The PDK used here is IHP SG13G2 with a modified .lib file: the timing, capacitance and power values were changed, while the .lef, .gds and wire RC files are unchanged. All results below are for the modified .lib, and differ from what the original PDK gives.

===== config.mk =====
export PLATFORM = ihp-sg13g2
export DESIGN_NAME = adv7513_reg_dump
export DESIGN_NICKNAME = d
export VERILOG_FILES = /design/src/rtl/adv7513_reg_dump.sv
export SDC_FILE = /design/constraint.sdc
export NUM_CORES = 1
export LEC_CHECK = 0
export BUFFER_PORTS_ARGS = -buffer_cell sg13g2_buf_4
export CORE_MARGIN = 35
export CORE_UTILIZATION = 30
export DETAILED_ROUTE_END_ITERATION = 6
export GPL_TIMING_DRIVEN = 0
export LIB_FILES = /design/modified/sg13g2_stdcell_typ_1p20V_25C.lib
export SETUP_SLACK_MARGIN = 0.1
export SYNTH_ARGS = -nofsm -noshare
export SYNTH_HDL_FRONTEND = slang
export SYNTH_SLANG_ARGS = --single-unit
export TNS_END_PERCENT = 20

===== constraint.sdc =====
create_clock -name clk -period 2.23 [get_ports clk]
set_input_delay 0.223 -clock clk [delete_from_list [all_inputs] [get_ports clk]]
set_output_delay 0.223 -clock clk [all_outputs]
set_load 0.02 [all_outputs]

===== src/rtl/adv7513_reg_dump.sv =====
// Walks an ADV7513 register address range through an external read engine
// and queues {address, data} results in a first-word-fall-through FIFO.
module adv7513_reg_dump #(
  parameter int FIFO_DEPTH     = 16,
  parameter int TIMEOUT_CYCLES = 65535
) (
  input  logic       clk,
  input  logic       reset,
  input  logic       run,
  input  logic [7:0] first_addr,
  input  logic [7:0] last_addr,
  output logic       busy,
  output logic       dump_done,
  output logic       timeout_err,
  output logic       range_err,
  output logic       rd_start,
  output logic [7:0] rd_addr,
  input  logic       rd_done,
  input  logic [7:0] rd_data,
  output logic       out_valid,
  output logic [7:0] out_addr,
  output logic [7:0] out_data,
  input  logic       out_ready
);

  localparam int AW = $clog2(FIFO_DEPTH);
  localparam int TW = $clog2(TIMEOUT_CYCLES + 1);

  typedef enum logic [2:0] {IDLE, ISSUE, WAIT, PUSH, FINISH} state_t;

  state_t          state_q, state_d;
  logic [7:0]      cur_q, cur_d;
  logic [7:0]      last_q, last_d;
  logic [7:0]      data_q, data_d;
  logic [TW-1:0]   timer_q, timer_d;
  logic            timeout_err_q, timeout_err_d;
  logic            range_err_q, range_err_d;

  logic [15:0]     mem_q [FIFO_DEPTH];
  logic [AW-1:0]   wr_ptr_q, wr_ptr_d;
  logic [AW-1:0]   rd_ptr_q, rd_ptr_d;
  logic [AW:0]     count_q, count_d;
  logic            fifo_full, fifo_empty, push, pop;

  always_ff @(posedge clk) begin
    if (reset) state_q <= IDLE;
    else       state_q <= state_d;
  end

  always_ff @(posedge clk) begin
    if (reset) begin
      cur_q         <= '0;
      last_q        <= '0;
      data_q        <= '0;
      timer_q       <= '0;
      timeout_err_q <= 1'b0;
      range_err_q   <= 1'b0;
      wr_ptr_q      <= '0;
      rd_ptr_q      <= '0;
      count_q       <= '0;
    end else begin
      cur_q         <= cur_d;
      last_q        <= last_d;
      data_q        <= data_d;
      timer_q       <= timer_d;
      timeout_err_q <= timeout_err_d;
      range_err_q   <= range_err_d;
      wr_ptr_q      <= wr_ptr_d;
      rd_ptr_q      <= rd_ptr_d;
      count_q       <= count_d;
    end
  end

  always_ff @(posedge clk) begin
    if (push) mem_q[wr_ptr_q] <= {cur_q, data_q};
  end

  // Full is judged on the registered count, so a pop only frees the slot next cycle.
  always_comb begin
    fifo_full  = (count_q == (AW+1)'(FIFO_DEPTH));
    fifo_empty = (count_q == '0);
    push       = (state_q == PUSH) && !fifo_full;
    pop        = !fifo_empty && out_ready;
    wr_ptr_d   = wr_ptr_q + AW'(push);
    rd_ptr_d   = rd_ptr_q + AW'(pop);
    count_d    = count_q + (AW+1)'(push) - (AW+1)'(pop);
  end

  always_comb begin
    state_d       = state_q;
    cur_d         = cur_q;
    last_d        = last_q;
    data_d        = data_q;
    timer_d       = timer_q;
    timeout_err_d = timeout_err_q;
    range_err_d   = 1'b0;
    case (state_q)
      IDLE: begin
        if (run) begin
          cur_d         = first_addr;
          last_d        = last_addr;
          timeout_err_d = 1'b0;
          if (first_addr > last_addr) begin
            range_err_d = 1'b1;
            state_d     = FINISH;
          end else begin
            state_d = ISSUE;
          end
        end
      end
      ISSUE: begin
        timer_d = '0;
        state_d = WAIT;
      end
      WAIT: begin
        if (rd_done) begin
          data_d  = rd_data;
          state_d = PUSH;
        end else if (timer_q == TW'(TIMEOUT_CYCLES - 1)) begin
          timeout_err_d = 1'b1;
          state_d       = FINISH;
        end else begin
          timer_d = timer_q + TW'(1);
        end
      end
      PUSH: begin
        // Comparing against last before incrementing keeps 8'hFF from wrapping.
        if (!fifo_full) begin
          if (cur_q == last_q) begin
            state_d = FINISH;
          end else begin
            cur_d   = cur_q + 8'd1;
            state_d = ISSUE;
          end
        end
      end
      FINISH:  state_d = IDLE;
      default: state_d = IDLE;
    endcase
  end

  always_comb begin
    busy        = (state_q != IDLE);
    rd_start    = (state_q == ISSUE);
    dump_done   = (state_q == FINISH);
    rd_addr     = cur_q;
    timeout_err = timeout_err_q;
    range_err   = range_err_q;
    out_valid   = !fifo_empty;
    out_addr    = mem_q[rd_ptr_q][15:8];
    out_data    = mem_q[rd_ptr_q][7:0];
  end

endmodule

===== ihp-sg13g2_excerpts/config.mk =====
# Excerpt of ihp-sg13g2/config.mk
# A value set with ?= is a default, which the design's own settings replace.
export DONT_USE_CELLS += \
sg13g2_lgcp_1 \
sg13g2_sighold \
sg13g2_slgcp_1 \
sg13g2_dfrbp_2
export MIN_ROUTING_LAYER    ?= Metal2
export MAX_ROUTING_LAYER    ?= Metal5

===== ihp-sg13g2_excerpts/tech.lef =====
# Excerpt of ihp-sg13g2/lef/sg13g2_tech.lef
LAYER Metal2
  TYPE ROUTING ;
  DIRECTION VERTICAL ;
  PITCH 0.48 ;
  WIDTH 0.20 ;
END Metal2
LAYER Metal3
  TYPE ROUTING ;
  DIRECTION HORIZONTAL ;
  PITCH 0.42 ;
  WIDTH 0.20 ;
END Metal3
LAYER Metal4
  TYPE ROUTING ;
  DIRECTION VERTICAL ;
  PITCH 0.48 ;
  WIDTH 0.20 ;
END Metal4
LAYER Metal5
  TYPE ROUTING ;
  DIRECTION HORIZONTAL ;
  PITCH 0.42 ;
  WIDTH 0.20 ;
END Metal5
# Excerpt of ihp-sg13g2/lef/sg13g2_stdcell.lef
SITE CoreSite
  CLASS CORE ;
  SIZE 0.48 BY 3.78 ;
END CoreSite

===== ihp-sg13g2_excerpts/setRC.tcl =====
# Excerpt of ihp-sg13g2/setRC.tcl
# Resistance in kohm and capacitance in pF, per um of wire. Final timing uses extracted values instead.
set_layer_rc -layer Metal2 -resistance 2.53519E-03 -capacitance 1.69121E-04
set_layer_rc -layer Metal3 -resistance 1.54329E-03 -capacitance 1.82832E-04
set_layer_rc -layer Metal4 -resistance 6.31424E-04 -capacitance 1.66454E-04
set_layer_rc -layer Metal5 -resistance 6.84051E-04 -capacitance 8.57431E-05
set_wire_rc -signal -resistance 2.07259E-03 -capacitance 1.73072E-04
set_wire_rc -clock -resistance 2.48603E-03 -capacitance 1.44812E-04

===== ihp-sg13g2_excerpts/modified/cells.lib =====
/* modified .lib (not the original values) */
/* Excerpt of the modified library that the flow read. Cells: for some kinds of gate, the type with
   the most total area after synthesis of the first run. Some cells of the worst setup path after
   layout of the first run are included. Some of that path's arcs have their delay table, with only
   the index points near the path's slews and loads. Where several tables fit an arc's edges, the
   slowest sets its delay; tables that set no delay on this path are left out. Further tables are
   examples, with their first few index points only. Everything else is left out. */
/* /design/modified/sg13g2_stdcell_typ_1p20V_25C.lib (modified) */
library (sg13g2_stdcell_typ_1p20V_25C) {
  delay_model : table_lookup;
  capacitive_load_unit (1,pf);
  leakage_power_unit : "1pW";
  time_unit : "1ns";
  voltage_unit : "1V";
  nom_voltage : 1.2;
  power_lut_template (POWER_7x7ds1) {
    variable_1 : input_transition_time;
    variable_2 : total_output_net_capacitance;
  }
  lu_table_template (TIMING_DELAY_7x7ds1) {
    variable_1 : input_net_transition;
    variable_2 : total_output_net_capacitance;
  }
  power_lut_template (passive_POWER_7x1ds1) {
    variable_1 : input_transition_time;
  }
  cell (sg13g2_a21oi_1) {
    area : 9.072;
    cell_leakage_power : 131.649;
    pin (Y) {
      direction : "output";
      function : "!((A1*A2)+B1)";
    }
    pin (A1) {
      direction : "input";
      capacitance : 0.00343587;
    }
    pin (A2) {
      direction : "input";
      capacitance : 0.00347642;
    }
    pin (B1) {
      direction : "input";
      capacitance : 0.00328125;
    }
  }
  cell (sg13g2_a21oi_2) {
    area : 14.5152;
    pin (Y) {
      direction : "output";
      function : "!((A1*A2)+B1)";
      timing () {
        related_pin : "B1";
        timing_sense : negative_unate;
        timing_type : combinational;
        when : "(A1 * !A2)";
        cell_rise (TIMING_DELAY_7x7ds1) {
          index_1 ("0.0186, 0.0966, 0.174");
          index_2 ("0.001, 0.0468, 0.078");
          values ( \
            "0.0550729, 0.242761, 0.366793", \
            "0.0904944, 0.291035, 0.415385", \
            "0.111201, 0.337479, 0.463275" \
          );
        }
      }
    }
    pin (A1) {
      direction : "input";
      capacitance : 0.00662687;
    }
    pin (A2) {
      direction : "input";
      capacitance : 0.00693152;
    }
    pin (B1) {
      direction : "input";
      capacitance : 0.00642973;
    }
  }
  cell (sg13g2_and2_1) {
    area : 9.072;
    cell_leakage_power : 196.782;
    pin (X) {
      direction : "output";
      function : "(A*B)";
    }
    pin (A) {
      direction : "input";
      capacitance : 0.00259341;
    }
    pin (B) {
      direction : "input";
      capacitance : 0.00258684;
    }
  }
  cell (sg13g2_and3_1) {
    area : 12.7008;
    pin (X) {
      direction : "output";
      function : "(A*B*C)";
      timing () {
        related_pin : "A";
        timing_sense : positive_unate;
        timing_type : combinational;
        cell_rise (TIMING_DELAY_7x7ds1) {
          index_1 ("0.0186, 0.0966");
          index_2 ("0.001, 0.0234");
          values ( \
            "0.145639, 0.268123", \
            "0.197154, 0.320465" \
          );
        }
      }
    }
    pin (A) {
      direction : "input";
      capacitance : 0.00258643;
    }
    pin (B) {
      direction : "input";
      capacitance : 0.0025647;
    }
    pin (C) {
      direction : "input";
      capacitance : 0.00257293;
    }
  }
  cell (sg13g2_buf_4) {
    area : 14.5152;
    pin (X) {
      direction : "output";
      function : "A";
      timing () {
        related_pin : "A";
        timing_sense : positive_unate;
        timing_type : combinational;
        cell_fall (TIMING_DELAY_7x7ds1) {
          index_1 ("0.0186, 0.0966, 0.174, 0.3294");
          index_2 ("0.001, 0.0936, 0.156");
          values ( \
            "0.103034, 0.208966, 0.267397", \
            "0.164744, 0.272341, 0.331031", \
            "0.205466, 0.316505, 0.375142", \
            "0.263413, 0.382444, 0.441284" \
          );
        }
      }
    }
    pin (A) {
      direction : "input";
      capacitance : 0.00310981;
    }
  }
  cell (sg13g2_buf_8) {
    area : 23.5872;
    cell_leakage_power : 1080.6;
    pin (X) {
      direction : "output";
      function : "A";
      internal_power () {
        related_pin : "A";
        rise_power (POWER_7x7ds1) {
          index_1 ("0.0186, 0.0966");
          index_2 ("0.001, 0.1872");
          values ( \
            "0.0649546, 0.0723833", \
            "0.063675, 0.0688155" \
          );
        }
      }
    }
    pin (A) {
      direction : "input";
      capacitance : 0.00719526;
    }
  }
  cell (sg13g2_dfrbpq_1) {
    area : 48.9888;
    cell_leakage_power : 622.83;
    pin (Q) {
      direction : "output";
      function : "IQ";
    }
    pin (CLK) {
      direction : "input";
      capacitance : 0.00296356;
      internal_power () {
        rise_power (passive_POWER_7x1ds1) {
          index_1 ("0.0186, 0.0966");
          values ( \
            "0.0163493, 0.0157775" \
          );
        }
      }
    }
    pin (D) {
      direction : "input";
      capacitance : 0.00151899;
    }
    pin (RESET_B) {
      direction : "input";
      capacitance : 0.00544273;
    }
    ff (IQ,IQN) {
      clear : "RESET_B'";
      clocked_on : "CLK";
      next_state : "D";
    }
  }
  cell (sg13g2_dfrbpq_2) {
    area : 50.8032;
    pin (Q) {
      direction : "output";
      function : "IQ";
      timing () {
        related_pin : "CLK";
        timing_sense : non_unate;
        timing_type : rising_edge;
        cell_rise (TIMING_DELAY_7x7ds1) {
          index_1 ("0.0186, 0.0966");
          index_2 ("0.001, 0.0468");
          values ( \
            "0.212698, 0.303841", \
            "0.260386, 0.351517" \
          );
        }
      }
    }
    pin (CLK) {
      direction : "input";
      capacitance : 0.00297359;
    }
    pin (D) {
      direction : "input";
      capacitance : 0.00152291;
    }
    pin (RESET_B) {
      direction : "input";
      capacitance : 0.00548987;
    }
    ff (IQ,IQN) {
      clear : "RESET_B'";
      clocked_on : "CLK";
      next_state : "D";
    }
  }
  cell (sg13g2_inv_1) {
    area : 5.4432;
    cell_leakage_power : 89.4645;
    pin (Y) {
      direction : "output";
      function : "!(A)";
      timing () {
        related_pin : "A";
        timing_sense : negative_unate;
        timing_type : combinational;
        cell_rise (TIMING_DELAY_7x7ds1) {
          index_1 ("0.0186, 0.0966");
          index_2 ("0.001, 0.0234");
          values ( \
            "0.0238551, 0.0984804", \
            "0.0462067, 0.14776" \
          );
        }
      }
    }
    pin (A) {
      direction : "input";
      capacitance : 0.00263805;
    }
  }
  cell (sg13g2_mux2_1) {
    area : 18.144;
    cell_leakage_power : 394.142;
    pin (X) {
      direction : "output";
      function : "(!S*A0)+(S*A1)";
      timing () {
        related_pin : "S";
        timing_sense : negative_unate;
        timing_type : combinational;
        when : "(A0 * !A1)";
        cell_rise (TIMING_DELAY_7x7ds1) {
          index_1 ("0.0186, 0.0966, 0.174");
          index_2 ("0.001, 0.0234, 0.039");
          values ( \
            "0.140986, 0.225461, 0.278754", \
            "0.181613, 0.266215, 0.319525", \
            "0.206879, 0.291449, 0.344663" \
          );
        }
      }
      internal_power () {
        related_pin : "S";
        rise_power (POWER_7x7ds1) {
          index_1 ("0.0186, 0.0966");
          index_2 ("0.001, 0.0234");
          values ( \
            "0.00953061, 0.00993024", \
            "0.0094347, 0.00981407" \
          );
        }
      }
    }
    pin (A0) {
      direction : "input";
      capacitance : 0.00314202;
    }
    pin (A1) {
      direction : "input";
      capacitance : 0.00325961;
    }
    pin (S) {
      direction : "input";
      capacitance : 0.00570685;
    }
  }
  cell (sg13g2_nand2_1) {
    area : 7.2576;
    cell_leakage_power : 87.7452;
    pin (Y) {
      direction : "output";
      function : "!(A*B)";
    }
    pin (A) {
      direction : "input";
      capacitance : 0.00251076;
    }
    pin (B) {
      direction : "input";
      capacitance : 0.00259096;
    }
  }
  cell (sg13g2_nand2_2) {
    area : 10.8864;
    pin (Y) {
      direction : "output";
      function : "!(A*B)";
      timing () {
        related_pin : "A";
        timing_sense : negative_unate;
        timing_type : combinational;
        cell_fall (TIMING_DELAY_7x7ds1) {
          index_1 ("0.0186, 0.0966");
          index_2 ("0.001, 0.0468, 0.078");
          values ( \
            "0.0460799, 0.213288, 0.323675", \
            "0.0807826, 0.282009, 0.393737" \
          );
        }
      }
    }
    pin (A) {
      direction : "input";
      capacitance : 0.00486471;
    }
    pin (B) {
      direction : "input";
      capacitance : 0.00497042;
    }
  }
  cell (sg13g2_nor2_1) {
    area : 7.2576;
    cell_leakage_power : 159.213;
    pin (Y) {
      direction : "output";
      function : "!(A+B)";
      timing () {
        related_pin : "A";
        timing_sense : negative_unate;
        timing_type : combinational;
        cell_rise (TIMING_DELAY_7x7ds1) {
          index_1 ("0.0186, 0.0966, 0.174");
          index_2 ("0.001, 0.0234, 0.039");
          values ( \
            "0.0469816, 0.193667, 0.29422", \
            "0.0734839, 0.228525, 0.329416", \
            "0.0878842, 0.25894, 0.361117" \
          );
        }
      }
    }
    pin (A) {
      direction : "input";
      capacitance : 0.00276702;
    }
    pin (B) {
      direction : "input";
      capacitance : 0.00265634;
    }
  }
  cell (sg13g2_o21ai_1) {
    area : 9.072;
    cell_leakage_power : 234.284;
    pin (Y) {
      direction : "output";
      function : "!((A1+A2)*B1)";
      timing () {
        related_pin : "A1";
        timing_sense : negative_unate;
        timing_type : combinational;
        cell_rise (TIMING_DELAY_7x7ds1) {
          index_1 ("0.0186, 0.0966");
          index_2 ("0.001, 0.0234");
          values ( \
            "0.103604, 0.346622", \
            "0.14779, 0.39685" \
          );
        }
      }
    }
    pin (A1) {
      direction : "input";
      capacitance : 0.00293325;
    }
    pin (A2) {
      direction : "input";
      capacitance : 0.00290632;
    }
    pin (B1) {
      direction : "input";
      capacitance : 0.00279238;
    }
  }
  cell (sg13g2_or2_1) {
    area : 9.072;
    cell_leakage_power : 151.661;
    pin (X) {
      direction : "output";
      function : "(A+B)";
      timing () {
        related_pin : "A";
        timing_sense : positive_unate;
        timing_type : combinational;
        cell_rise (TIMING_DELAY_7x7ds1) {
          index_1 ("0.0186, 0.0966");
          index_2 ("0.001, 0.0234");
          values ( \
            "0.0783497, 0.170054", \
            "0.130007, 0.222439" \
          );
        }
      }
    }
    pin (A) {
      direction : "input";
      capacitance : 0.00288844;
    }
    pin (B) {
      direction : "input";
      capacitance : 0.00268763;
    }
  }
  cell (sg13g2_tiehi) {
    area : 7.2576;
    cell_leakage_power : 62.1307;
    pin (L_HI) {
      direction : "output";
      function : "1";
    }
  }
  cell (sg13g2_xnor2_1) {
    area : 14.5152;
    cell_leakage_power : 280.464;
    pin (Y) {
      direction : "output";
      function : "!(A^B)";
      timing () {
        related_pin : "A";
        timing_sense : non_unate;
        timing_type : combinational;
        cell_rise (TIMING_DELAY_7x7ds1) {
          index_1 ("0.0186, 0.0966");
          index_2 ("0.001, 0.0234, 0.039");
          values ( \
            "0.0543961, 0.186415, 0.276347", \
            "0.0819378, 0.218583, 0.308879" \
          );
        }
      }
    }
    pin (A) {
      direction : "input";
      capacitance : 0.00466609;
    }
    pin (B) {
      direction : "input";
      capacitance : 0.0042233;
    }
  }
}

The following results are with the modified .lib, not the original.
# ---- Use of the excerpt's cells after synthesis of the first run
# cell n total_area_um2
set synth_cells_by_type {}
lappend synth_cells_by_type {dfrbpq_1 314 15382.5}
lappend synth_cells_by_type {mux2_1 258 4681.2}
lappend synth_cells_by_type {buf_8 24 566.1}
lappend synth_cells_by_type {nand2_1 64 464.5}
lappend synth_cells_by_type {nor2_1 54 391.9}
lappend synth_cells_by_type {a21oi_1 36 326.6}
lappend synth_cells_by_type {xnor2_1 21 304.8}
lappend synth_cells_by_type {o21ai_1 19 172.4}
lappend synth_cells_by_type {buf_4 11 159.7}
lappend synth_cells_by_type {and2_1 12 108.9}
lappend synth_cells_by_type {inv_1 14 76.2}
lappend synth_cells_by_type {and3_1 4 50.8}
lappend synth_cells_by_type {or2_1 3 27.2}
lappend synth_cells_by_type {a21oi_2 1 14.5}
lappend synth_cells_by_type {nand2_2 1 10.9}
lappend synth_cells_by_type {tiehi 1 7.3}
lappend synth_cells_by_type {{other types (20)} 266 4828.0}
lappend synth_cells_by_type {{all cells} 1103 27573.3}

# ---- Slew, load and delay along the final worst setup path of the first run
# Extracted parasitics: loads include the wires, and delays are computed at the effective capacitance, not at the whole load.
dict set report layout_path_start {
  kind {reg-to-reg}
  launch_clk_at_ns 0.4722
}
# cell pins edges wire_delay_in_ns in_slew_ns load_cap_pF arc_delay_ns t_out_ns
set layout_path_arcs {}
lappend layout_path_arcs {dfrbpq_2 {CLK -> Q} {rise -> rise} 0.0000 0.0422 0.0092 0.2434 0.7157}
lappend layout_path_arcs {buf_8 {A -> X} {rise -> rise} 0.0002 0.0424 0.0125 0.1187 0.8346}
lappend layout_path_arcs {nand3b_1 {C -> Y} {rise -> fall} 0.0000 0.0344 0.0037 0.1358 0.9704}
lappend layout_path_arcs {buf_4 {A -> X} {fall -> fall} 0.0000 0.0966 0.0137 0.1795 1.1500}
lappend layout_path_arcs {a21oi_2 {B1 -> Y} {fall -> rise} 0.0001 0.0456 0.0185 0.1406 1.2907}
lappend layout_path_arcs {buf_2 {A -> X} {rise -> rise} 0.0004 0.1415 0.0146 0.2127 1.5038}
lappend layout_path_arcs {and3_1 {A -> X} {rise -> rise} 0.0001 0.0731 0.0109 0.2362 1.7401}
lappend layout_path_arcs {buf_8 {A -> X} {rise -> rise} 0.0002 0.1004 0.0243 0.1718 1.9120}
lappend layout_path_arcs {buf_1 {A -> X} {rise -> rise} 0.0004 0.0475 0.0063 0.1280 2.0404}
lappend layout_path_arcs {nand2_2 {A -> Y} {rise -> fall} 0.0001 0.0585 0.0084 0.0936 2.1340}
lappend layout_path_arcs {buf_8 {A -> X} {fall -> fall} 0.0001 0.0964 0.0482 0.1925 2.3266}
lappend layout_path_arcs {buf_16 {A -> X} {fall -> fall} 0.0016 0.0570 0.0332 0.1436 2.4719}
lappend layout_path_arcs {buf_16 {A -> X} {fall -> fall} 0.0008 0.0384 0.0746 0.1406 2.6132}
lappend layout_path_arcs {mux2_1 {S -> X} {fall -> rise} 0.0024 0.0488 0.0049 0.1714 2.7870}
dict set report layout_path_end {
  t_arrival_ns 2.7871
  t_required_ns 2.5430
  setup_slack_ns -0.2441
}

The following results are with the modified .lib, not the original.
==> summary.txt, run 1 <==
switch share: 0.136
status: finished with violations
Crit path buffers/inverters: 8
Peak VDD IR: 0.0113 V
die area: 0.139 mm2
share of post-route cells with drive strength above 1: 0.169
final hold slack: 0.0494 ns
critical path class: reg2reg
flops & latches, synth: 314
Synth cell types: 36
Vias: 9743
leakage: 4.14 uW
Worst-Skew Late Latency: 0.47 ns
buffer levels on the longest clock path: 3
num rows: 79
startpoint types: register
Worst Path Required: 2.54 ns
crit end category: register
initial core utilization: 0.305
largest stage delay on the critical path: 0.24 ns
# clock sinks: 314
crit path max-delay cell type: dfrbpq_2
vias per inst: 5.84
Max Clock Skew: 0.0134 ns
Placeable Area: 0.0904 mm2
Nets: 1697
most area-consuming cells after synthesis: dfrbpq_1 (56%), mux2_1 (17%), mux4_1 (11%)
combinational power share: 0.156
detailed placer's ending HPWL: 42600 um
Power Internal: 19600 uW
chip width: 373 um
CP delay by family, top: buffers and inverters
syn avg cell area: 25.0 um2
Tap Count: 0
unrepaired setup endpoints after global routing: true
worst hold path type: in2reg
remaining global-route overflow: 0
Placed Area: 0.0312 mm2
gr usage total: 0.0538
synthesized area: 0.0276 mm2
top_reg_cell synth: dfrbpq_1
CTS tree: built
final setup TNS: -17.39 ns
Clock Power Share: 0.321
drt pass-1 iters: 4
Yosys warnings: 1
RePlAce Congestion: 0.490
Crit. Startpoint: state_q[0]$_SDFFE_PP0P_
number of max-fanout violations in the final report: 0
reg-to-reg slack, setup: -0.24 ns
hold_sp: rd_data[3]
n_diodes: 0
total CTS buffers: 49
cell taking the most area after synthesis: dfrbpq_1
IO Port Bufs: 57
Hold Path Depth: 3
fin. max-slew vios: 0
Syn Inst Count: 1103
Die Y: 373 um
violated checks: negative setup slack
Final Instance Area: 0.0368 mm2
Hold Vio Cnt, Final: 0
Layout area overhead: 33.4%
Util after Layout: 0.407
Setup WS pre-CTS: -1.53 ns
cell mode on critical path: buf_8
initial antenna violation count: 0
WL/cell: 35.1 um
slew margin rel.: 0.817
# setup viols final: 170
Tmin final: 2.47 ns
vias in the first global route: 10400
part of the cycle the worst path needs: 1.11
PwrDens: 616 mW/mm2
final WL: 58500 um
# IOs: 59
P_sw: 3090 uW
Fmax achieved: 404 MHz
pin count of the biggest net entering global routing: 9
crit path DAT: 2.79 ns
first-pass GRT wire length: 84300 um
FF-to-FF path depth: 13
worst-path fanout max: 8
Remaining DRCs: 0
root buffer cell: buf_16
critical-path cell list: buf_8, nand3b_1, buf_4, a21oi_2, buf_2, and3_1, buf_8, buf_1, nand2_2, buf_8, buf_16, buf_16, mux2_1
register area share after synthesis: 0.558
Worst Tran Pin Value: 0.460 ns
WP depth: 13
Reg clk slew, reported paths: 0.04 ns
Final Worst Setup Slack: -0.244 ns
area share of the largest cell type after synthesis: 0.558
worst r2r src: state_q[0]$_SDFFE_PP0P_
H-tree depth: 3
sequential share of power: 0.524
DRT iter0 DRCs: 453
total of max-cap violations: 0
remaining antenna violation count after routing: 0
==> worst paths after layout <==
kind | endpoint
worst min-delay path | data_q[3]$_SDFFE_PP0P_
worst max register to register | mem_q[11][8]$_DFFE_PP_
worst max-delay path | mem_q[11][8]$_DFFE_PP_
worst min register to register | timer_q[10]$_SDFFE_PP0P_
==> synth_stat cells, types with 2 or more instances <==
cell / count
nor3_1: 16
a21oi_1: 36
xnor2_1: 21
buf_8: 24
inv_1: 14
o21ai_1: 19
nand2_1: 64
dfrbpq_1: 314
mux2_1: 258
and2_1: 12
nand3_1: 17
nand2b_1: 14
a22oi_1: 3
nand3b_1: 2
buf_4: 11
a221oi_1: 2
buf_2: 18
and4_1: 6
mux4_1: 80
nor2b_1: 12
nor2_1: 54
xor2_1: 9
nor2_2: 3
and3_1: 4
buf_1: 61
a21o_1: 4
nand4_1: 12
or2_1: 3
nor4_1: 3
==> timing repair <==
| action | in CTS | in global routing |
|---|---|---|
| pin swaps | 16 | 17 |
| endpoints found under the hold margin | 9 | 0 |
| setup endpoints to repair | 258 | 287 |
| gates resized for setup | 239 | 80 |
| hold buffers | 9 | 0 |
| setup buffers | 41 | 29 |
==> routing by layer <==
metal	GRT usage	wire length, um
Metal2	0.127	31000
Metal3	0.0910	26800
Metal4	0.0000602	739
Metal5	0	3
==> kinds of logic after synthesis <==
group	synth area share
multiplexers	0.280
flip-flops	0.558
AND/OR/NAND/NOR	0.0703
buffers and inverters	0.0527
AO/OA/AOI/OAI	0.0227
XOR/XNOR	0.0158
other	0.000263
==> per-stage QoR <==
step                cells  total power (uW)
floorplan            1416             13800
global placement     1473             14700
detailed placement   1544             14900
CTS                  1639             22600
global route         1667             23100
finish               1667             22700
==> flip-flops by register name, summed over array words and instances, names as in the netlist <==
register and cells:
count_q 5, data_q 8, last_q 8, mem_q 256
range_err 1, rd_addr 8, rd_ptr_q 4, state_q 3
timeout_err 1, timer_q 16, wr_ptr_q 4
==> layout make-up <==
cell class                 count  area, um2
fill                        5146      53700
sequential                   314      15400
multi-input combinational    659      10800
timing repair buffer         206       3930
tie                          314       2280
clock buffer                  49       2220
buffer                       110       2050
inverter                      14       76.2
clock inverter                 1       18.1
==> power groups by stage <==
stage	logic, uW	clock network (uW)	registers [uW]
2_1_floorplan	1820	0	12000
3_3_place_gp	2720	0	12000
6_report	3530	7260	11900
3_5_place_dp	2890	0	12000
5_1_grt	3760	7510	11900
4_1_cts	3390	7300	11900
==> layout by cell type, fill, tap and decap left out, drive strengths merged, types with 15 or more instances in the layout <==
master | netlist | final
tiehi | 1 | 314
o21ai | 19 | 19
buf | 115 | 356
nand2b | 15 | 15
nor3 | 16 | 16
inv | 14 | 15
xnor2 | 21 | 21
nand3 | 17 | 17
nor2 | 57 | 57
mux2 | 258 | 258
mux4 | 80 | 80
nand2 | 65 | 65
a21oi | 37 | 37
dfrbpq | 314 | 314
==> worst register-to-register path: stages (launching register included) <==
cell      delay [ns]
dfrbpq_2        0.24
buf_8           0.12
nand3b_1        0.14
buf_4           0.18
a21oi_2         0.14
buf_2           0.21
and3_1          0.24
buf_8           0.17
buf_1           0.13
nand2_2         0.09
buf_8           0.19
buf_16          0.15
buf_16          0.14
mux2_1          0.17
No activity file was read; power rests on OpenSTA's default activity.
==> run 2, diff against run 1 <==
--- a/config.mk
+++ b/config.mk
@@ -5,7 +5,9 @@
 export SDC_FILE = /design/constraint.sdc
 export NUM_CORES = 1
 export LEC_CHECK = 0
+export ABC_CLOCK_PERIOD_IN_PS = 2230
 export BUFFER_PORTS_ARGS = -buffer_cell sg13g2_buf_4
+export CORE_ASPECT_RATIO = 1.2
 export CORE_MARGIN = 35
 export CORE_UTILIZATION = 30
 export DETAILED_ROUTE_END_ITERATION = 6
The following results are with the modified .lib, not the original.
==> summary.txt, run 2 (synthesis gave the netlist of run 1 again) <==
status: finished with violations
violated checks: negative setup slack
first-pass GRT wire length: 87600 um (+3.9%)
num rows: 87 (+10%)
worst-path fanout max: 8 (unchanged)
worst hold path type: in2reg
Top Registers: mem_q (256), timer_q (16)
# placed instances: 1544 (unchanged)
number of max-fanout violations in the final report: 0 (unchanged)
WL/cell: 36.9 um (+5.1%)
vias in the first global route: 10500 (+0.87%)
H-tree depth: 3 (unchanged)
multi-input logic area: 0.0108 mm2 (unchanged)
RePlAce Congestion: 0.487 (-0.59%)
Peak VDD IR: 0.0146 V (+28%)
Layout area overhead: 33.0%
most frequent cells in the layout: tiehi (314), dfrbpq_1 (310), mux2_1 (258)
Metal3 wire len: 26700 um (-0.22%)
total CTS buffers: 49 (unchanged)
vias per inst: 5.96 (+1.9%)
Hold Path Depth: 3 (unchanged)
fin. max-slew vios: 0 (unchanged)
share of post-route cells with drive strength above 1: 0.168 (-0.000894)
FF-to-FF path depth: 12 (-1)
Setup WS pre-CTS: -1.56 ns (-0.0317 ns)
crit end category: register
fin cells: 1658 (-0.54%)
leakage: 4.16 uW (+0.49%)
Die Y: 402 um (+7.8%)
# IOs: 59 (unchanged)
final hold slack: 0.0546 ns (+0.00526 ns)
max reg flops: 256 (unchanged)
Final Worst Setup Slack: -0.274 ns (-0.0303 ns)
Tmin final: 2.50 ns (+0.0303 ns)
startpoint types: register
root buffer cell: buf_16
unrepaired setup endpoints after global routing: true
die area: 0.139 mm2 (+0.13%)
final WL: 61200 um (+4.5%)
Nets: 1688 (-0.53%)
Fmax achieved: 399 MHz (-1.2%)
drt pass-1 iters: 4 (unchanged)
remaining antenna violation count after routing: 0 (unchanged)
initial core utilization: 0.303 (-0.00160)
pin count of the biggest net entering global routing: 9 (unchanged)
register area: 0.0154 mm2 (about the same)
buffer levels on the longest clock path: 3 (unchanged)
PwrDens: 619 mW/mm2 (+0.47%)
Worst Hold End: data_q[4]$_SDFFE_PP0P_
# clock sinks: 314 (unchanged)
CTS tree: built
Hold Vio Cnt, Final: 0 (unchanged)
initial antenna violation count: 0 (unchanged)
gr usage total: 0.0560 (+0.00221)
Reg clk slew, reported paths: 0.04 ns (about the same)
IO Port Bufs: 57 (unchanged)
hold_sp: rd_data[4]
Metal2 Wirelength: 33300 um (+7.5%)
Vias: 9877 (+1.4%)
worst r2r src: state_q[2]$_SDFFE_PP0P_
critical path class: reg2reg
final setup TNS: -13.94 ns (+3.45 ns)
detailed placer's ending HPWL: 44000 um (+3.3%)
Biggest register: mem_q
WL Metal4: 1110 um (+50%)
reg2reg end: mem_q[4][14]$_DFFE_PP_
# setup viols final: 143 (-16%)
DRT iter0 DRCs: 428 (-5.5%)
Worst Path Required: 2.54 ns (about the same)
Max Clock Skew: 0.00954 ns (-0.00383 ns)
n_diodes: 0 (unchanged)
remaining global-route overflow: 0 (unchanged)
commonest non-fill, non-tap cell in the layout: tiehi
Placeable Area: 0.0909 mm2 (+0.53%)
crit path DAT: 2.82 ns (+0.03 ns)
total of max-cap violations: 0 (unchanged)
Layout fillers: 5223 (+1.5%)
reg-to-reg slack, setup: -0.27 ns (-0.03 ns)
Tap Count: 0 (unchanged)
chip width: 347 um (-7.1%)
Worst Tran Pin Value: 0.471 ns (+0.0113 ns)
slew margin rel.: 0.812 (-0.00451)
Worst-Skew Late Latency: 0.47 ns (about the same)
part of the cycle the worst path needs: 1.12 (+0.0136)
Remaining DRCs: 0 (unchanged)
==> run 2: worst max path at each step <==
stage | startpoint | endpoint | slack, ns | cells past startpoint
2_1_floorplan | state_q[2]$_SDFFE_PP0P_ | mem_q[15][8]$_DFFE_PP_ | 0.13 | 10
3_3_place_gp | rd_ptr_q[0]$_SDFF_PP0_ | out_data[4] | -0.66 | 6
3_5_place_dp | rd_ptr_q[0]$_SDFF_PP0_ | out_data[4] | -1.56 | 8
4_1_cts | rd_ptr_q[2]$_SDFF_PP0_ | out_addr[4] | -0.22 | 7
5_1_grt | state_q[2]$_SDFFE_PP0P_ | mem_q[4][14]$_DFFE_PP_ | -0.34 | 12
6_report | state_q[2]$_SDFFE_PP0P_ | mem_q[4][14]$_DFFE_PP_ | -0.27 | 12
==> run 2: critical path: stages (launching register included) <==
cell and delay (ns):
dfrbpq_1 0.23, buf_8 0.13, nand3b_1 0.16, buf_4 0.18, a21oi_2 0.17, nand2b_2 0.18
nor2_2 0.16, buf_1 0.20, and2_1 0.24, buf_8 0.20, buf_16 0.14, buf_16 0.15
mux2_1 0.21
==> run 2: where the power goes <==
part / total (uW) / switching, uW / internal [uW]
Clock: 7270 / 1660 / 5610
Combinational: 3550 / 1360 / 2190
Sequential: 11900 / 102 / 11800
==> run 2: layout make-up <==
cell class,instances,area share
plain buffers,111,0.0571
tie cells,314,0.0622
flip-flops and latches,314,0.420
inverters,14,0.00208
clock inverters,1,0.000495
clock buffers,49,0.0606
multi-input cells,659,0.295
repair buffers,196,0.103
==> run 2: metrics by stage <==
| stage | utilization | cell area (um2) | total power [uW] |
|---|---|---|---|
| finish | 0.403 | 36700 | 22700 |
| global route | 0.403 | 36700 | 23200 |
| CTS | 0.393 | 35800 | 22600 |
| detailed placement | 0.343 | 31200 | 14900 |
| global placement | 0.337 | 30700 | 14700 |
| floorplan | - | 29800 | 13800 |
==> run 2: repair_timing <==
action | 4_1_cts | 5_1_grt
hold buffers | 14 | 0
setup endpoints to repair | 253 | 272
gates resized for setup | 231 | 72
hold endpoints to repair | 14 | 0
pin swaps | 9 | 14
setup buffers | 34 | 20
==> run 2: per-layer routing <==
metal | up-vias | GRT usage | share of wire
Metal1 | 5091 | - | -
Metal2 | 4622 | 0.138 | 0.54
Metal5 | - | 0 | 0.00021
Metal3 | 160 | 0.0902 | 0.44
Metal4 | 4 | 0.000391 | 0.018
==> run 3, diff against run 2 <==
--- a/config.mk
+++ b/config.mk
@@ -6,11 +6,11 @@
 export NUM_CORES = 1
 export LEC_CHECK = 0
 export ABC_CLOCK_PERIOD_IN_PS = 2230
-export BUFFER_PORTS_ARGS = -buffer_cell sg13g2_buf_4
 export CORE_ASPECT_RATIO = 1.2
 export CORE_MARGIN = 35
 export CORE_UTILIZATION = 30
 export DETAILED_ROUTE_END_ITERATION = 6
+export DONT_BUFFER_PORTS = 1
 export GPL_TIMING_DRIVEN = 0
 export LIB_FILES = /design/modified/sg13g2_stdcell_typ_1p20V_25C.lib
 export SETUP_SLACK_MARGIN = 0.1
The following results are with the modified .lib, not the original.
==> summary.txt, run 3 (synthesis gave the netlist of run 1 again) <==
Top Registers: mem_q (256), timer_q (16)
total of max-cap violations: 0 (unchanged)
remaining antenna violation count after routing: 0 (unchanged)
combinational power share: 0.139 (-0.018)
worst r2r src: state_q[1]$_SDFFE_PP0P_
Nets: 1652 (-2.1%)
# setup viols final: 131 (-8.4%)
most frequent cells in the layout: tiehi (314), dfrbpq_1 (304), mux2_1 (258)
Worst Path Required: 2.55 ns (about the same)
Crit. Startpoint: state_q[1]$_SDFFE_PP0P_
Setup WS pre-CTS: -1.29 ns (+0.270 ns)
first-pass GRT wire length: 86600 um (-1.1%)
chip width: 347 um (unchanged)
fin. max-slew vios: 0 (unchanged)
detailed placer's ending HPWL: 43200 um (-1.7%)
die area: 0.139 mm2 (unchanged)
# IOs: 59 (unchanged)
H-tree depth: 3 (unchanged)
largest stage delay on the critical path: 0.29 ns (+0.05 ns)
Placeable Area: 0.0909 mm2 (unchanged)
critical-path cell list: buf_8, nand3b_1, buf_4, a21oi_2, and3_1, buf_8, nand3_1, buf_8, buf_16, buf_16, mux2_1
final WL: 60900 um (-0.47%)
drt pass-1 iters: 5 (+1)
Worst-Skew Late Latency: 0.48 ns (about the same)
worst-path fanout max: 8 (unchanged)
Peak VDD IR: 0.0110 V (-25%)
final hold slack: 0.0730 ns (+0.0183 ns)
initial antenna violation count: 0 (unchanged)
final setup TNS: -7.97 ns (+5.97 ns)
Layout area overhead: 30.0%
leakage: 4.19 uW (+0.73%)
Die Y: 402 um (unchanged)
CP delay by family, top: buffers and inverters
crit path max-delay cell type: and3_1
vias per inst: 6.01 (+0.84%)
CTS tree: built
Power Internal: 19200 uW (-1.8%)
Fmax achieved: 423 MHz (+6.0%)
number of max-fanout violations in the final report: 0 (unchanged)
Vias: 9744 (-1.3%)
commonest non-fill, non-tap cell in the layout: tiehi
crit end category: register
vias in the first global route: 10400 (-0.77%)
initial core utilization: 0.303 (unchanged)
Worst Tran Pin Value: 0.572 ns (+0.101 ns)
buffer levels on the longest clock path: 3 (unchanged)
cell mode on critical path: buf_8
root buffer cell: buf_16
sequential share of power: 0.535 (+0.012)
IO Port Bufs: 0 (-100%)
startpoint types: register
PwrDens: 621 mW/mm2 (+0.41%)
Remaining DRCs: 0 (unchanged)
gr usage total: 0.0558 (-0.000220)
# clock sinks: 314 (unchanged)
total CTS buffers: 49 (unchanged)
RePlAce Congestion: 0.485 (-0.45%)
WL/cell: 37.5 um (+1.7%)
share of post-route cells with drive strength above 1: 0.142 (-0.0259)
Reg clk slew, reported paths: 0.04 ns (about the same)
Max Clock Skew: 0.0136 ns (+0.00411 ns)
pin count of the biggest net entering global routing: 9 (unchanged)
Hold Vio Cnt, Final: 0 (unchanged)
Tap Count: 0 (unchanged)
hold_sp: first_addr[5]
Tmin final: 2.36 ns (-0.141 ns)
n_diodes: 0 (unchanged)
Crit path buffers/inverters: 6 (unchanged)
Final Worst Setup Slack: -0.133 ns (+0.141 ns)
max reg flops: 256 (unchanged)
Biggest register: mem_q
P_sw: 3070 uW (-1.6%)
crit path DAT: 2.68 ns (-0.14 ns)
part of the cycle the worst path needs: 1.06 (-0.0632)
switch share: 0.138 (+0.000332)
Clock Power Share: 0.327 (+0.007)
num rows: 87 (unchanged)
unrepaired setup endpoints after global routing: true
critical path class: reg2reg
slew margin rel.: 0.772 (-0.0405)
violated checks: negative setup slack
DRT iter0 DRCs: 444 (+3.7%)
remaining global-route overflow: 0 (unchanged)
status: finished with violations
worst hold path type: in2reg
run 3: cell count changes in the layout (fill, tap and decap cells not counted), sizes merged:
cell / delta
dlygate4sd3: +5
buf: -41
run 3: worst paths after layout:
path                                   end  slack [ns]  cells past startpoint
setup / recovery   mem_q[15][13]$_DFFE_PP_       -0.13                     11
hold reg to reg   timer_q[10]$_SDFFE_PP0P_        0.39                      2
hold / removal     rd_addr[5]$_SDFFE_PP0P_        0.07                      3
setup reg to reg   mem_q[15][13]$_DFFE_PP_       -0.13                     11
run 3: power by group through the flow:
stage	Clock (uW)	Sequential (uW)	Combinational, uW
after floorplan	0	12000	1820
after global placement	0	12000	2360
after detailed placement	0	12100	2520
after CTS	7310	11900	3100
after global routing	7500	11900	3320
final	7280	11900	3090
run 3: worst reg2reg max path, stage delays in order (launching register included):
cell and delay, ns:
dfrbpq_1 0.25, buf_8 0.15, nand3b_1 0.13, buf_4 0.18, a21oi_2 0.17, and3_1 0.29
buf_8 0.16, nand3_1 0.18, buf_8 0.23, buf_16 0.14, buf_16 0.15, mux2_1 0.17
run 3: area by class of cell:
cell class                      instances  area [um2]
Clock buffer                           49        2220
Clock inverter                          1        18.1
Sequential cell                       314       15400
Inverter                               14        76.2
Multi-Input combinational cell        659       10800
Tie cell                              314        2280
Buffer                                110        2050
Timing Repair Buffer                  161        3030
Fill cell                            5251       55100
run 3: stage by stage:
step           instance area (um2)  utilization  cells  power, uW
6_report                     35900        0.394   1622      22300
5_1_grt                      35900        0.394   1622      22800
4_1_cts                      35200        0.387   1597      22300
3_5_place_dp                 30400        0.334   1487      14600
3_3_place_gp                 29800        0.328   1416      14400
2_1_floorplan                29800            -   1416      13800
run 3: repair_timing:
action | CTS | global route
endpoints found under the hold margin | 23 | 0
setup endpoints to repair | 272 | 280
hold buffers | 19 | 0
resized for setup | 240 | 60
setup buffers | 45 | 28
pin swaps | 8 | 17
run 3: layer usage:
layer / share of wire / wire length, um / track usage / vias up
Metal2: 0.54 / 33100 / 0.137 / 4574
Metal5: 0.000099 / 6 / 0 / -
Metal4: 0.018 / 1110 / 0.00229 / 2
Metal3: 0.44 / 26700 / 0.0891 / 153
Metal1: - / - / - / 5015
